`config.mk`:
```
export PLATFORM = asap7
export DESIGN_NAME = m_phy_lane_10b8b_dec
export DESIGN_NICKNAME = d
export VERILOG_FILES = /design/src/rtl/m_phy_lane_10b8b_dec.sv
export SDC_FILE = /design/constraint.sdc
export NUM_CORES = 1
export LEC_CHECK = 0
export CORE_MARGIN = 2
export CORE_UTILIZATION = 60
export CORNER = BC
export CTS_CLUSTER_SIZE = 30
export DETAILED_ROUTE_END_ITERATION = 16
export DONT_BUFFER_PORTS = 1
export GPL_ROUTABILITY_DRIVEN = 0
export PLACE_DENSITY = 0.83
export RECOVER_POWER = 25
export SLEW_MARGIN = 20
export SYNTH_ARGS = -nofsm -noshare
export SYNTH_HDL_FRONTEND = slang
export SYNTH_SLANG_ARGS = --single-unit
```
`constraint.sdc`:
```
# times in ps, capacitances in fF
create_clock -name i_clk -period 970 [get_ports i_clk]
set_input_delay 48.5 -clock i_clk [delete_from_list [all_inputs] [get_ports i_clk]]
set_output_delay 48.5 -clock i_clk [all_outputs]
set_load 1 [all_outputs]
```
`src/rtl/m_phy_lane_10b8b_dec.sv`:
```
// Per-lane 8b/10b decoder with running-disparity tracking and windowed link-quality monitor.
// One-cycle registered output; requests re-alignment via a single unlock pulse on excessive errors.
module m_phy_lane_10b8b_dec #(
  parameter int unsigned WINDOW     = 256,
  parameter int unsigned ERR_THRESH = 4,
  parameter int unsigned CNT_W      = 16
) (
  input  logic             i_clk,
  input  logic             i_reset,
  input  logic [9:0]       i_symbol_in,
  input  logic             i_symbol_valid,
  input  logic             i_align_valid,
  output logic [7:0]       o_data_out,
  output logic             o_k_out,
  output logic             o_data_out_valid,
  output logic             o_code_err,
  output logic             o_disp_err,
  output logic             o_rd,
  output logic             o_unlock,
  output logic [CNT_W-1:0] o_err_count
);

  localparam int unsigned WIN_W = $clog2(WINDOW + 1);

  typedef enum logic [1:0] {S_WAIT_ALIGN, S_RUN, S_HOLD} state_t;

  // {legal, EDCBA}; both K.28 forms decode to 28
  function automatic logic [5:0] f_dec6(input logic [5:0] c);
    case (c)
      6'b100111, 6'b011000: f_dec6 = {1'b1, 5'd0};
      6'b011101, 6'b100010: f_dec6 = {1'b1, 5'd1};
      6'b101101, 6'b010010: f_dec6 = {1'b1, 5'd2};
      6'b110001:            f_dec6 = {1'b1, 5'd3};
      6'b110101, 6'b001010: f_dec6 = {1'b1, 5'd4};
      6'b101001:            f_dec6 = {1'b1, 5'd5};
      6'b011001:            f_dec6 = {1'b1, 5'd6};
      6'b111000, 6'b000111: f_dec6 = {1'b1, 5'd7};
      6'b111001, 6'b000110: f_dec6 = {1'b1, 5'd8};
      6'b100101:            f_dec6 = {1'b1, 5'd9};
      6'b010101:            f_dec6 = {1'b1, 5'd10};
      6'b110100:            f_dec6 = {1'b1, 5'd11};
      6'b001101:            f_dec6 = {1'b1, 5'd12};
      6'b101100:            f_dec6 = {1'b1, 5'd13};
      6'b011100:            f_dec6 = {1'b1, 5'd14};
      6'b010111, 6'b101000: f_dec6 = {1'b1, 5'd15};
      6'b011011, 6'b100100: f_dec6 = {1'b1, 5'd16};
      6'b100011:            f_dec6 = {1'b1, 5'd17};
      6'b010011:            f_dec6 = {1'b1, 5'd18};
      6'b110010:            f_dec6 = {1'b1, 5'd19};
      6'b001011:            f_dec6 = {1'b1, 5'd20};
      6'b101010:            f_dec6 = {1'b1, 5'd21};
      6'b011010:            f_dec6 = {1'b1, 5'd22};
      6'b111010, 6'b000101: f_dec6 = {1'b1, 5'd23};
      6'b110011, 6'b001100: f_dec6 = {1'b1, 5'd24};
      6'b100110:            f_dec6 = {1'b1, 5'd25};
      6'b010110:            f_dec6 = {1'b1, 5'd26};
      6'b110110, 6'b001001: f_dec6 = {1'b1, 5'd27};
      6'b001110, 6'b001111, 6'b110000: f_dec6 = {1'b1, 5'd28};
      6'b101110, 6'b010001: f_dec6 = {1'b1, 5'd29};
      6'b011110, 6'b100001: f_dec6 = {1'b1, 5'd30};
      6'b101011, 6'b010100: f_dec6 = {1'b1, 5'd31};
      default:              f_dec6 = 6'd0;
    endcase
  endfunction

  // {legal, alt7, prim7, HGF}
  function automatic logic [5:0] f_dec4(input logic [3:0] c);
    case (c)
      4'b1011, 4'b0100: f_dec4 = {3'b100, 3'd0};
      4'b1001:          f_dec4 = {3'b100, 3'd1};
      4'b0101:          f_dec4 = {3'b100, 3'd2};
      4'b1100, 4'b0011: f_dec4 = {3'b100, 3'd3};
      4'b1101, 4'b0010: f_dec4 = {3'b100, 3'd4};
      4'b1010:          f_dec4 = {3'b100, 3'd5};
      4'b0110:          f_dec4 = {3'b100, 3'd6};
      4'b1110, 4'b0001: f_dec4 = {3'b101, 3'd7};
      4'b0111, 4'b1000: f_dec4 = {3'b110, 3'd7};
      default:          f_dec4 = 6'd0;
    endcase
  endfunction

  state_t             r_state, w_state_nx;
  logic [7:0]         r_data;
  logic               r_k, r_dout_vld, r_code_err, r_disp_err, r_rd, r_unlock;
  logic [CNT_W-1:0]   r_err_count;
  logic [WIN_W-1:0]   r_win_cnt, r_win_err;

  logic [5:0] w_c6;
  logic [3:0] w_c4, w_f4;
  logic [4:0] w_x;
  logic [2:0] w_y;
  logic       w_ok6, w_ok4, w_a7, w_p7, w_k28, w_kx7, w_da7;
  logic       w_code_err, w_disp_err, w_rd_mid, w_rd_new;
  logic       w_d6p, w_d6n, w_d4p, w_d4n;
  logic       w_dec, w_err, w_wrap, w_hit, w_enter_run;
  logic [WIN_W-1:0] w_win_cnt_nx, w_win_err_nx;

  assign w_c6  = i_symbol_in[9:4];
  assign w_c4  = i_symbol_in[3:0];
  assign w_k28 = (w_c6 == 6'b001111) || (w_c6 == 6'b110000);
  // The RD+ form of K.28 carries a complemented 3b/4b block
  assign w_f4  = (w_c6 == 6'b110000) ? ~w_c4 : w_c4;
  assign {w_ok6, w_x} = f_dec6(w_c6);
  assign {w_ok4, w_a7, w_p7, w_y} = f_dec4(w_f4);

  assign w_kx7 = w_a7 && ((w_x == 5'd23) || (w_x == 5'd27) || (w_x == 5'd29) || (w_x == 5'd30));
  assign w_da7 = w_a7 && ((((w_x == 5'd17) || (w_x == 5'd18) || (w_x == 5'd20)) && (w_c4 == 4'b0111)) ||
                          (((w_x == 5'd11) || (w_x == 5'd13) || (w_x == 5'd14)) && (w_c4 == 4'b1000)));
  assign w_code_err = !w_ok6 || !w_ok4 || (w_k28 && w_p7) || (w_a7 && !w_k28 && !w_kx7 && !w_da7);

  assign w_d6p = ($countones(w_c6) == 4);
  assign w_d6n = ($countones(w_c6) == 2);
  assign w_d4p = ($countones(w_c4) == 3);
  assign w_d4n = ($countones(w_c4) == 1);
  assign w_rd_mid = w_d6p ? 1'b1 : (w_d6n ? 1'b0 : r_rd);
  assign w_rd_new = w_d4p ? 1'b1 : (w_d4n ? 1'b0 : w_rd_mid);
  assign w_disp_err = !w_code_err && ((w_d6p && r_rd) || (w_d6n && !r_rd) ||
                                      (w_d4p && w_rd_mid) || (w_d4n && !w_rd_mid));

  assign w_dec       = i_symbol_valid && (r_state == S_RUN);
  assign w_err       = w_dec && (w_code_err || w_disp_err);
  assign w_enter_run = (r_state == S_WAIT_ALIGN) && i_align_valid;
  // The wrapping symbol's own error lands in the fresh window
  assign w_wrap       = (r_win_cnt == WIN_W'(WINDOW - 1));
  assign w_win_cnt_nx = w_wrap ? '0 : r_win_cnt + 1'b1;
  assign w_win_err_nx = (w_wrap ? '0 : r_win_err) + WIN_W'(w_err);
  assign w_hit        = w_err && (w_win_err_nx >= WIN_W'(ERR_THRESH));

  always_comb begin
    w_state_nx = r_state;
    case (r_state)
      S_WAIT_ALIGN: if (i_align_valid) w_state_nx = S_RUN;
      S_RUN: begin
        if (w_hit)               w_state_nx = S_HOLD;
        else if (!i_align_valid) w_state_nx = S_WAIT_ALIGN;
      end
      S_HOLD:       if (!i_align_valid) w_state_nx = S_WAIT_ALIGN;
      default:      w_state_nx = S_WAIT_ALIGN;
    endcase
  end

  always_ff @(posedge i_clk) begin
    if (i_reset) r_state <= S_WAIT_ALIGN;
    else         r_state <= w_state_nx;
  end

  always_ff @(posedge i_clk) begin
    if (i_reset) begin
      r_data      <= '0;
      r_k         <= 1'b0;
      r_dout_vld  <= 1'b0;
      r_code_err  <= 1'b0;
      r_disp_err  <= 1'b0;
      r_rd        <= 1'b0;
      r_unlock    <= 1'b0;
      r_err_count <= '0;
      r_win_cnt   <= '0;
      r_win_err   <= '0;
    end else begin
      r_dout_vld <= w_dec;
      r_unlock   <= w_hit;
      if (w_dec) begin
        r_data     <= w_code_err ? 8'h00 : {w_y, w_x};
        r_k        <= !w_code_err && (w_k28 || w_kx7);
        r_code_err <= w_code_err;
        r_disp_err <= w_disp_err;
        if (!w_code_err) r_rd <= w_rd_new;
        r_win_cnt  <= w_win_cnt_nx;
        r_win_err  <= w_win_err_nx;
        if (w_err && (r_err_count != {CNT_W{1'b1}})) r_err_count <= r_err_count + 1'b1;
      end else if (w_enter_run) begin
        r_rd      <= 1'b0;
        r_win_cnt <= '0;
        r_win_err <= '0;
      end
    end
  end

  assign o_data_out       = r_data;
  assign o_k_out          = r_k;
  assign o_data_out_valid = r_dout_vld;
  assign o_code_err       = r_code_err;
  assign o_disp_err       = r_disp_err;
  assign o_rd             = r_rd;
  assign o_unlock         = r_unlock;
  assign o_err_count      = r_err_count;

endmodule

```
* Word-level counts from Yosys, hierarchy flattened
Memories as Yosys holds them, arrays and structs flattened. Index checks and enable logic that the tools add are counted.
Operators by class: add/subtract/negate cells 11, order comparisons 1, eq/ne operators 24, multiplexer cells 18, bitwise logic cells 1, reduce and logical (&&, ||, !) cells 48
Operator list (number):
- 2-to-1 mux 9 bit | 5
- equality test 5 bit, second input constant | 7
- equality test 32 x 3 -> 1 bit, second input constant | 1
- equality test 32 x 4 -> 1 bit, second input constant | 1
- logical AND 1 bit | 19
- logical OR 1 bit | 17
- adder 16 x 1 -> 16 bit, second input constant | 1
- != test 16 bit, second input constant | 1
- equality test 5 x 4 -> 1 bit, second input constant | 3
- adder 1 x 1 -> 2 bit | 5
- adder 9 x 1 -> 9 bit | 1
- adder 9 x 1 -> 9 bit, second input constant | 1
- equality test 9 x 8 -> 1 bit, second input constant | 1
- greater-or-equal comparator 9 x 3 -> 1 bit, second input constant | 1
- logical NOT 1 bit | 8
- 2-to-1 mux 8 bit | 1
- 2-to-1 mux 1 bit | 7
- adder 2 x 2 -> 3 bit | 2
- equality test 6 x 4 -> 1 bit, second input constant | 1
- equality test 6 bit, second input constant | 1
- 2-to-1 mux 2 bit | 3
- one-hot mux 2 bit (3 select lines) | 1
- adder 3 x 2 -> 4 bit | 1
- equality test 4 x 2 -> 1 bit, second input constant | 1
- other kinds (11) | 13
Storage, ports and cells: register bits after elaboration 50, ROM bits 480, input port bits 14, output and inout port bits 30, word-level logic and storage cells 116, memories kept 2
Memory list:
- (name not given) | depth 64, bits a word 6, rd ports 1, clocked after memory_dff 0, write ports 0, RTL line 29 | case (c)
- (name not given) | depth 16, bits a word 6, rd ports 1, clocked after memory_dff 0, write ports 0, RTL line 68 | case (c)

* Longest topological paths before layout
Gate-level depths: netlist of run 1. An unclocked memory read counts as a cell.
word-level depth 19, gate-level depth with buffers 19, depth with buffers taken out 17

* Worst setup path after synthesis of run 1
OpenSTA, ideal clock, no wires.
path kind input-to-reg, from input i_symbol_in[4], to register r_err_count[10], in the netlist o_err_count[10], setup time 14.9 ps, data arrival time 469.7 ps, data required time 955.1 ps, setup slack 485.4 ps, stages on the path 19, buffers on the path 2, cells stage by stage BUFx3 > INVx2 > FAx1 > FAx1 > OR2x2 > FAx1 > INVx1 > OAI21x1 > OA21x2 > XNOR2x2 > OA21x2 > INVx1 > OA21x2 > OAI22x1 > OR2x2 > BUFx6f > OR4x1 > XNOR2x1 > AND2x4
Between the ends: cells in the longest elaborated chain, start to end 16, elaborated cells on any way between the ends 61, those cells by class 3 x add/sub; 14 x eq/ne; 3 x mux; 39 x reduce/logical; 2 x memory
Ends and longest elaborated chain:
- start, declared | RTL line 10 | input logic [9:0] i_symbol_in,
- branches (longest 12 deep; another with adder 3 x 2 -> 4 bit)
- logical OR 1 bit (*) | RTL line 121 | assign w_err = w_dec && (w_code_err || w_disp_err);
- logical AND 1 bit (*) | RTL line 121
- logical AND 1 bit (*) | RTL line 170 | if (w_err && (r_err_count != {CNT_W{1'b1}})) r_err_count <= r_err_count + 1'b1;
- AND reduction 2 bit (no source line) (*)
- end signal, assigned | RTL line 170
- end, declared | RTL line 85 | logic [CNT_W-1:0] r_err_count;
Every way passes the cells marked *. A chain may end at the register's enable or synchronous reset.

* Final worst setup path of run 1
from input i_symbol_in[7], to register r_err_count[14], in the netlist o_err_count[14]
Same word-level chain as after synthesis.

==> summary.txt, run 1 <==
Compound-cell area share of the yosys netlist -> 28.8%
Die X -> 14.0 um
Leakage -> 36.8 nW
Vias -> 4,402
Root Driver -> BUFx2
Post-CTS setup buffer count -> 0
DR iter-0 viols -> 179
Max Cap Violations -> 0
Minimum clock period -> 445 ps
Gr ovfl total -> 0
Finished Layout Cells -> 547
Top-level port count -> 44
Syn nets -> 514
CTS Buffer Depth -> 2
Fmax -> 2250 MHz
Ant. Diodes -> 0
Critical path endpoint category -> flip-flop
Synth area leader -> DFFHQNx1
Iteration count of the initial detailed-routing pass -> 4
P&R area growth vs syn -> -1.49%
Library cells used by synthesis -> 51
Slew HR -> 53.3%
Simple logic cell fraction of the synthesized area -> 29.0%
Clk sinks -> 50
Slowest stage delay, CP -> 48 ps
Adder-cell share of the synthesized area -> 1.80%
Die area -> 195 um^2
Mapped Area -> 59.8 um^2
Pwr Density -> 2790 nW/um^2
Vias in the first global route -> 3,890
#FFs+latches synth -> 50
First-pass GRT wire length -> 1860 um
Kind of critical path -> in2reg
Outcome -> finished, final reports clean
Buf+Inv Stages, Crit Path -> 3
Worst skew pair latency -> 43 ps
Routed wire per std cell -> 2.12 um
Family with the most delay on the worst path -> adder cells
Fraction of layout cells with a size suffix above 1 -> 25.7%
Clock Pin Slew Worst Setup and Hold Paths -> 34 ps
Largest cells by area after synthesis -> DFFHQNx1 24%, AO21x1 4.8%, NOR2x1 4.5%
M4 Wirelength -> 127 um
Final Core Density -> 61.3%
Starting Density -> 62.3%
M2 WL -> 397 um
Post-route ant nets -> 0
Slowest cell on crit path -> FAx1
Max VDD drop -> 0.00115 V
Number of port buffers -> 0
Post-route DRC -> 0
Setup total negative slack -> 0 ps
Synth Flop Type -> DFFHQNx1
Row count -> 36
YS warnings -> 1
Count of final setup violators -> 0
Total CTS buffers -> 5
Syn_area_per_cell -> 0.121 um^2
XOR/XNOR Fraction of Synth Area -> 4.36%
Placed cells -> 535
Cells after Synth -> 496
Seq/Total Area, Yosys -> 24.4%
Hold Crit Class -> in2reg
Clk_skew -> 4.79 ps
Worst setup SP type -> input port
M3 WL -> 591 um
Total track usage -> 6.95%
Largest net degree at the start of global routing -> 32
DIE HEIGHT -> 14.0 um
Crit Path Max Fanout -> 26
DP Area -> 57.8 um^2
Synth async-reset ratio -> 0%
Largest family of logic cells by synthesized area -> simple AND/OR/NAND/NOR gates
Hold slack -> 11.2 ps
Final hold violations -> 0
RSZ-0062 raised after global routing -> false
Core area -> 96.1 um^2
Pins Over Slew Limit -> 0
Final nets -> 492
Htree depth -> 2
Final worst path period share -> 45.9%
Post-synth top area share -> 24.4%
CTS tree -> built
Data required time of the critical path -> 1002 ps
Final instance area -> 58.9 um^2
Post-DP HPWL -> 873 um
Critical path arrival -> 477 ps
Worst-margin pin slew -> 149 ps
Drt total wl -> 1160 um
Vias/cell -> 8.05
Critical-path cell list -> INVx3, FAx1, FAx1, OR2x2, FAx1, INVx1, OAI21x1, OA21x2, XNOR2x2, OA21x2, INVx1, OA21x2, OAI22x1, OR3x1, OR3x1, XNOR2x2, AND2x2
cell usage after synthesis, drive strengths merged, types with 3 or more instances:
cell type	number
AO32	8
NOR2	31
NOR3	4
AND2	19
OAI22	14
DFFHQN	50
AO221	9
AO22	3
INV	64
OA21	26
OAI21	15
BUF	33
AND4	10
FA	4
AOI211	4
AND3	17
OR5	10
OR2	12
NAND2	28
XNOR2	14
OR4	15
AOI21	13
AO21	34
OA211	13
OR3	32
logic make-up (layout without fill, tap and decap cells):
| logic type | after synthesis | in the layout |
|---|---|---|
| simple gates | 180 | 180 |
| compound gates | 147 | 147 |
| buf+inv | 97 | 76 |
| flops | 50 | 50 |
| xor+xnor | 16 | 16 |
| fa+ha+maj | 6 | 6 |
timing repair:
action | 4_1_cts | 5_1_grt
endpoints found under the hold margin | 10 | 1
resized for setup | 0 | 0
hold buffers | 3 | 1
power by group:
part | leakage (nW) | total [mW] | internal (mW) | switching [mW]
logic | 28.0 | 0.0427 | 0.0202 | 0.0224
clock network | 0.571 | 0.0421 | 0.0163 | 0.0257
registers | 8.24 | 0.0797 | 0.0787 | 0.00101
placed cells by master (no fill, tap or decap), types with 2 or more instances in the layout:
cell type and count:
AND2x2 16, AND2x4 3, AND3x1 17, AND4x1 7, AND4x2 3, AO21x1 33, AO221x1 8, AO22x1 2
AO32x1 8, AOI211x1 4, AOI21x1 13, AOI22x1 2, BUFx2 10, DFFHQNx1 50, FAx1 4, INVx1 60
INVx2 2, INVx3 2, MAJx2 2, NAND2x1 27, NAND3x1 2, NOR2x1 31, NOR3x1 4, OA211x2 13
OA21x2 26, OA33x2 2, OAI21x1 15, OAI22x1 14, OR2x2 11, OR3x1 27, OR3x2 3, OR3x4 2
OR4x1 11, OR4x2 4, OR5x1 10, XNOR2x1 3, XNOR2x2 11, XOR2x2 2
metal layers:
layer / vias up / track usage, % / part of all wire [%]
M6: 0 / 0 / 0
M4: 38 / 2.12 / 11
M7: - / 0 / 0
M1: 1701 / - / -
M5: 0 / 1.63 / 3.9
M2: 2388 / 15.4 / 34
M3: 275 / 14.4 / 51
path summary, 6_finish.rpt:
| path | from | endpoint | slack [ps] | cells past startpoint |
|---|---|---|---|---|
| worst min-delay path | i_reset | r_win_err[4]$_SDFFE_PP0P_ | 11 | 2 |
| worst max-delay path | i_symbol_in[7] | o_err_count[14]$_SDFFE_PP0P_ | 525 | 17 |
| worst min register to register | o_data_out[5]$_SDFFE_PP0P_ | o_data_out[5]$_SDFFE_PP0P_ | 36 | 1 |
| worst max register to register | r_win_cnt[0]$_SDFFE_PP0P_ | r_state[0]$_SDFFE_PP0P_ | 606 | 12 |
per-stage QoR:
stage / setup slack, ps / total power [mW]
2_1_floorplan: 485 / 0.130
3_3_place_gp: 497 / 0.124
3_5_place_dp: 487 / 0.124
4_1_cts: 536 / 0.164
5_1_grt: 519 / 0.168
6_report: 525 / 0.164
layout make-up:
cell class              count  area [um^2]
well taps                  72         2.10
clock buffers               7        0.671
inverters                  64         2.89
flip-flops and latches     50         14.6
repair buffers              4        0.292
clock inverters             1        0.102
fillers                   503         37.1
multi-input cells         349         38.3
state kept, by name (all words and copies together), names as in the netlist:
| register | flops |
|---|---|
| o_k_out | 1 |
| o_data_out | 8 |
| o_err_count | 16 |
| o_code_err | 1 |
| o_data_out_valid | 1 |
| r_state | 2 |
| o_rd | 1 |
| o_disp_err | 1 |
| o_unlock | 1 |
| r_win_cnt | 9 |
| r_win_err | 9 |
No activity file was read; power rests on OpenSTA's default activity.
==> run 2, diff against run 1 <==
==> constraint.sdc (replaced) <==
# times in ps, capacitances in fF
create_clock -name i_clk -period 410 [get_ports i_clk]
set_input_delay 20.5 -clock i_clk [delete_from_list [all_inputs] [get_ports i_clk]]
set_output_delay 20.5 -clock i_clk [all_outputs]
set_load 1 [all_outputs]
==> summary.txt, run 2 (synthesis gave the netlist of run 1 again) <==
Outcome -> finished, final reports clean
Fraction of layout cells with a size suffix above 1 -> 29.4%
Critical path arrival -> 417 ps
Post-route ant nets -> 0
Gr ovfl total -> 0
Kind of critical path -> in2reg
Worst skew pair latency -> 44 ps
Placed cells -> 545
Max VDD drop -> 0.00325 V
Worst R2R End -> r_state[0]$_SDFFE_PP0P_
Clk sinks -> 50
Largest net degree at the start of global routing -> 32
Post-CTS resize count -> 0
Worst r2r src -> r_win_cnt[0]$_SDFFE_PP0P_
Htree depth -> 2
Final hold violations -> 0
Row count -> 36
DIE HEIGHT -> 14.0 um
Final worst path period share -> 93.6%
Count of final setup violators -> 0
Hold slack -> 3.40 ps
Data required time of the critical path -> 444 ps
Critical path endpoint category -> flip-flop
Vias -> 4,491
Vias in the first global route -> 4,119
Final nets -> 514
Leakage -> 38.4 nW
Worst hold path cell count -> 3
Max Cap Violations -> 0
Worst R2R Path Depth -> 11
Post-DP HPWL -> 889 um
HP Start -> i_symbol_in[4]
Slew HR -> 50.2%
Total track usage -> 7.23%
Commonest non-fill, non-tap cell in the layout -> INVx1
Number of port buffers -> 0
Worst-margin pin slew -> 160 ps
DR iter-0 viols -> 150
Pins Over Slew Limit -> 0
Minimum clock period -> 384 ps
Vias/cell -> 7.89
Ant. Diodes -> 0
Most frequent cells in the layout -> 59 x INVx1, 50 x DFFHQNx1, 32 x AO21x1
Routed wire per std cell -> 2.08 um
Setup total negative slack -> 0 ps
Drt total wl -> 1190 um
CTS Buffer Depth -> 2
Die X -> 14.0 um
Iteration count of the initial detailed-routing pass -> 4
Worst setup SP type -> input port
Root Driver -> BUFx2
Crit Path Max Fanout -> 26
First-pass GRT wire length -> 1930 um
Clock Pin Slew Worst Setup and Hold Paths -> 37 ps
Final Power -> 0.389 mW
# fillers -> 528
Finished Layout Cells -> 569
CTS tree -> built
RSZ-0062 raised after global routing -> false
Hold Crit Class -> in2reg
Fmax -> 2610 MHz
Total CTS buffers -> 5
Starting Density -> 62.3%
Clk_skew -> 4.76 ps
Pwr Density -> 6390 nW/um^2
Core area -> 96.1 um^2
Post-route DRC -> 0
Die area -> 195 um^2
Pre-CTS WS -> -19.0 ps
Reg2reg setup slack -> 69 ps
Top-level port count -> 44
Hold endpoint -> o_data_out[4]$_SDFFE_PP0P_
Largest register FFs -> 16
Final worst slack -> 26.1 ps
P&R area growth vs syn -> 1.93%
-- run 2: power breakdown --
part           switching, mW  internal (mW)  leakage (nW)
Sequential           0.00244          0.186          8.24
Clock                 0.0671         0.0234         0.442
Combinational         0.0557         0.0542          29.8
Total                  0.125          0.264          38.4
-- run 2: timing repair --
item	4_1_cts	5_1_grt
endpoints found under the hold margin	22	0
hold buffers	16	0
setup buffers	0	0
-- run 2: layout make-up --
type	count	area, um^2	share of cell area, %
Tap cell	72	2.10	3.44
Clock inverter	3	0.496	0.813
Sequential cell	50	14.6	23.9
Inverter	64	3.08	5.05
Multi-Input combinational cell	349	38.3	62.8
Clock buffer	5	0.365	0.598
Timing Repair Buffer	26	2.04	3.35
-- run 2: worst max path at each step --
stage	from	end	slack, ps
after global placement	i_symbol_in[7]	o_err_count[14]$_SDFFE_PP0P_	-4
final	i_symbol_in[7]	o_err_count[14]$_SDFFE_PP0P_	26
after global routing	i_symbol_in[4]	o_err_count[14]$_SDFFE_PP0P_	15
after CTS	i_symbol_in[7]	o_err_count[14]$_SDFFE_PP0P_	33
after detailed placement	i_symbol_in[7]	o_err_count[14]$_SDFFE_PP0P_	-19
after floorplan	i_symbol_in[5]	o_err_count[10]$_SDFFE_PP0P_	-24
-- run 2: stage by stage --
stage / util (%) / instance area, um^2
5_1_grt: 63.4 / 60.9
3_3_place_gp: 61.3 / 58.9
3_5_place_dp: 61.3 / 58.9
6_report: 63.4 / 60.9
4_1_cts: 63.4 / 60.9
2_1_floorplan: - / 60.3
-- run 2: critical path: stages --
cell	delay (ps)
INVx6	7
FAx1	29
BUFx3	18
FAx1	40
OR2x2	25
FAx1	44
INVx1	16
OAI21x1	11
OA21x2	19
XNOR2x2	25
OA21x2	18
INVx2	7
OA21x2	21
OAI22x1	18
OR3x1	32
OR3x1	24
XNOR2x2	20
AND2x2	14
-- run 2: layer usage --
metal	share of wire [%]	vias up	GRT usage, %	wire, um
M1	-	1744	-	-
M2	35	2395	15.3	409
M3	51	305	15.8	609
M4	11	47	1.84	126
M5	3.3	0	1.68	39
M6	0	0	0	0
M7	0	-	0	0
==> run 3, diff against run 2 <==
--- a/config.mk
+++ b/config.mk
@@ -6,13 +6,13 @@
 export NUM_CORES = 1
 export LEC_CHECK = 0
 export CORE_MARGIN = 2
-export CORE_UTILIZATION = 60
+export CORE_UTILIZATION = 58
 export CORNER = BC
 export CTS_CLUSTER_SIZE = 30
 export DETAILED_ROUTE_END_ITERATION = 16
 export DONT_BUFFER_PORTS = 1
 export GPL_ROUTABILITY_DRIVEN = 0
-export PLACE_DENSITY = 0.83
+export PLACE_DENSITY = 0.88
 export RECOVER_POWER = 25
 export SLEW_MARGIN = 20
 export SYNTH_ARGS = -nofsm -noshare
==> constraint.sdc (replaced) <==
# times in ps, capacitances in fF
create_clock -name i_clk -period 323 [get_ports i_clk]
set_input_delay 16.15 -clock i_clk [delete_from_list [all_inputs] [get_ports i_clk]]
set_output_delay 16.15 -clock i_clk [all_outputs]
set_load 1 [all_outputs]
==> summary.txt, run 3 (synthesis gave the netlist of run 1 again) <==
Largest net degree at the start of global routing -> 32
Commonest non-fill, non-tap cell in the layout -> INVx1
CTS Buffer Depth -> 2
Pins Over Slew Limit -> 0
Minimum clock period -> 360 ps
Ant. Diodes -> 0
DIE HEIGHT -> 14.2 um
Vias -> 4,745
Data required time of the critical path -> 355 ps
Worst-margin pin slew -> 144 ps
Final nets -> 573
Total track usage -> 7.40%
Pwr Density -> 7630 nW/um^2
Outcome -> finished with violations
Routed wire per std cell -> 1.99 um
Most frequent cells in the layout -> 58 x INVx1, 50 x BUFx2, 50 x DFFHQNx1
Clock Pin Slew Worst Setup and Hold Paths -> 33 ps
Max VDD drop -> 0.00266 V
Leakage -> 44.7 nW
Crit Path Max Fanout -> 20
DR iter-0 viols -> 186
Die area -> 200 um^2
Setup total negative slack -> -626 ps
Row count -> 37
Final hold violations -> 0
Count of final setup violators -> 25
CTS tree -> built
Worst skew pair latency -> 43 ps
Post-route ant nets -> 0
Final worst slack -> -37.4 ps
Max Cap Violations -> 0
Critical path endpoint category -> flip-flop
Final worst path period share -> 112%
Vias/cell -> 7.54
Root Driver -> BUFx2
P&R area growth vs syn -> 10.2%
Worst setup SP type -> input port
Top-level port count -> 44
Drt total wl -> 1250 um
Critical path arrival -> 392 ps
Kind of critical path -> in2reg
Placed cells -> 565
Failing checks -> setup timing
Fmax -> 2770 MHz
Gr ovfl total -> 0
Post-DP HPWL -> 903 um
First-pass GRT wire length -> 2000 um
Clk sinks -> 50
Final Core Density -> 65.3%
Starting Density -> 59.3%
Pre-CTS WS -> -93.5 ps
Die X -> 14.2 um
Finished Layout Cells -> 629
Fraction of layout cells with a size suffix above 1 -> 37.7%
Htree depth -> 2
Core area -> 101 um^2
Total CTS buffers -> 5
Hold Crit Class -> in2reg
Clk_skew -> 4.79 ps
Iteration count of the initial detailed-routing pass -> 4
Vias in the first global route -> 4,217
Slew HR -> 54.9%
Number of port buffers -> 0
Largest register FFs -> 16
RSZ-0062 raised after global routing -> true
Post-route DRC -> 0
==> run 3: layout make-up <==
type | instances | area [um^2]
Inverter | 64 | 3.12
Tap cell | 74 | 2.16
Fill cell | 465 | 35.0
Clock buffer | 6 | 0.481
Multi-Input combinational cell | 349 | 38.4
Clock inverter | 1 | 0.0729
Timing Repair Buffer | 85 | 7.07
Sequential cell | 50 | 14.6
==> run 3: final timing paths <==
kind	from	end	slack [ps]	cells past startpoint
worst max-delay path	i_symbol_in[4]	r_state[0]$_SDFFE_PP0P_	-37	19
worst min register to register	o_data_out[1]$_SDFFE_PP0P_	o_data_out[1]$_SDFFE_PP0P_	36	1
worst max register to register	r_win_cnt[4]$_SDFFE_PP0P_	r_state[0]$_SDFFE_PP0P_	7	11
worst min-delay path	i_reset	o_data_out[6]$_SDFFE_PP0P_	2	4
==> run 3: stage by stage <==
step	total power, mW	cell area, um^2	hold slack [ps]
detailed placement	0.387	60.6	12.7
CTS	0.496	65.1	-32.2
finish	0.503	65.9	2.10
global placement	0.385	60.6	12.7
floorplan	0.395	60.3	17.2
global route	0.517	65.9	0.971
==> run 3: metal layers <==
layer | vias to the layer above | GRT usage, % | routed length (um)
M3 | 322 | 15.7 | 636
M4 | 24 | 1.87 | 147
M7 | - | 0 | 0
M5 | 0 | 1.27 | 23
M6 | 0 | 0 | 0
M2 | 2535 | 16.8 | 447
M1 | 1864 | - | -
==> run 3: repair_timing <==
action,in CTS,in global routing
pin swaps,17,12
setup buffers,7,5
hold buffers,41,4
resized for setup,10,2
hold endpoints to repair,21,6
setup endpoints to repair,24,27
==> run 3: where the power goes <==
group          internal, mW  switching [mW]
Clock                0.0304          0.0731
Sequential            0.236         0.00266
Combinational        0.0854          0.0753
==> run 3: worst max-delay path: stages <==
cell,delay (ps)
INVx8,7
FAx1,29
BUFx3,18
FAx1,38
OR2x2,23
FAx1,32
BUFx3,19
OA21x2,17
OA21x2,18
XNOR2x2,18
OA21x2,19
INVx2,7
OAI21x1,13
AO21x1,22
XNOR2x1,17
BUFx3,15
AOI221x1,14
AO31x2,20
AND4x1,21
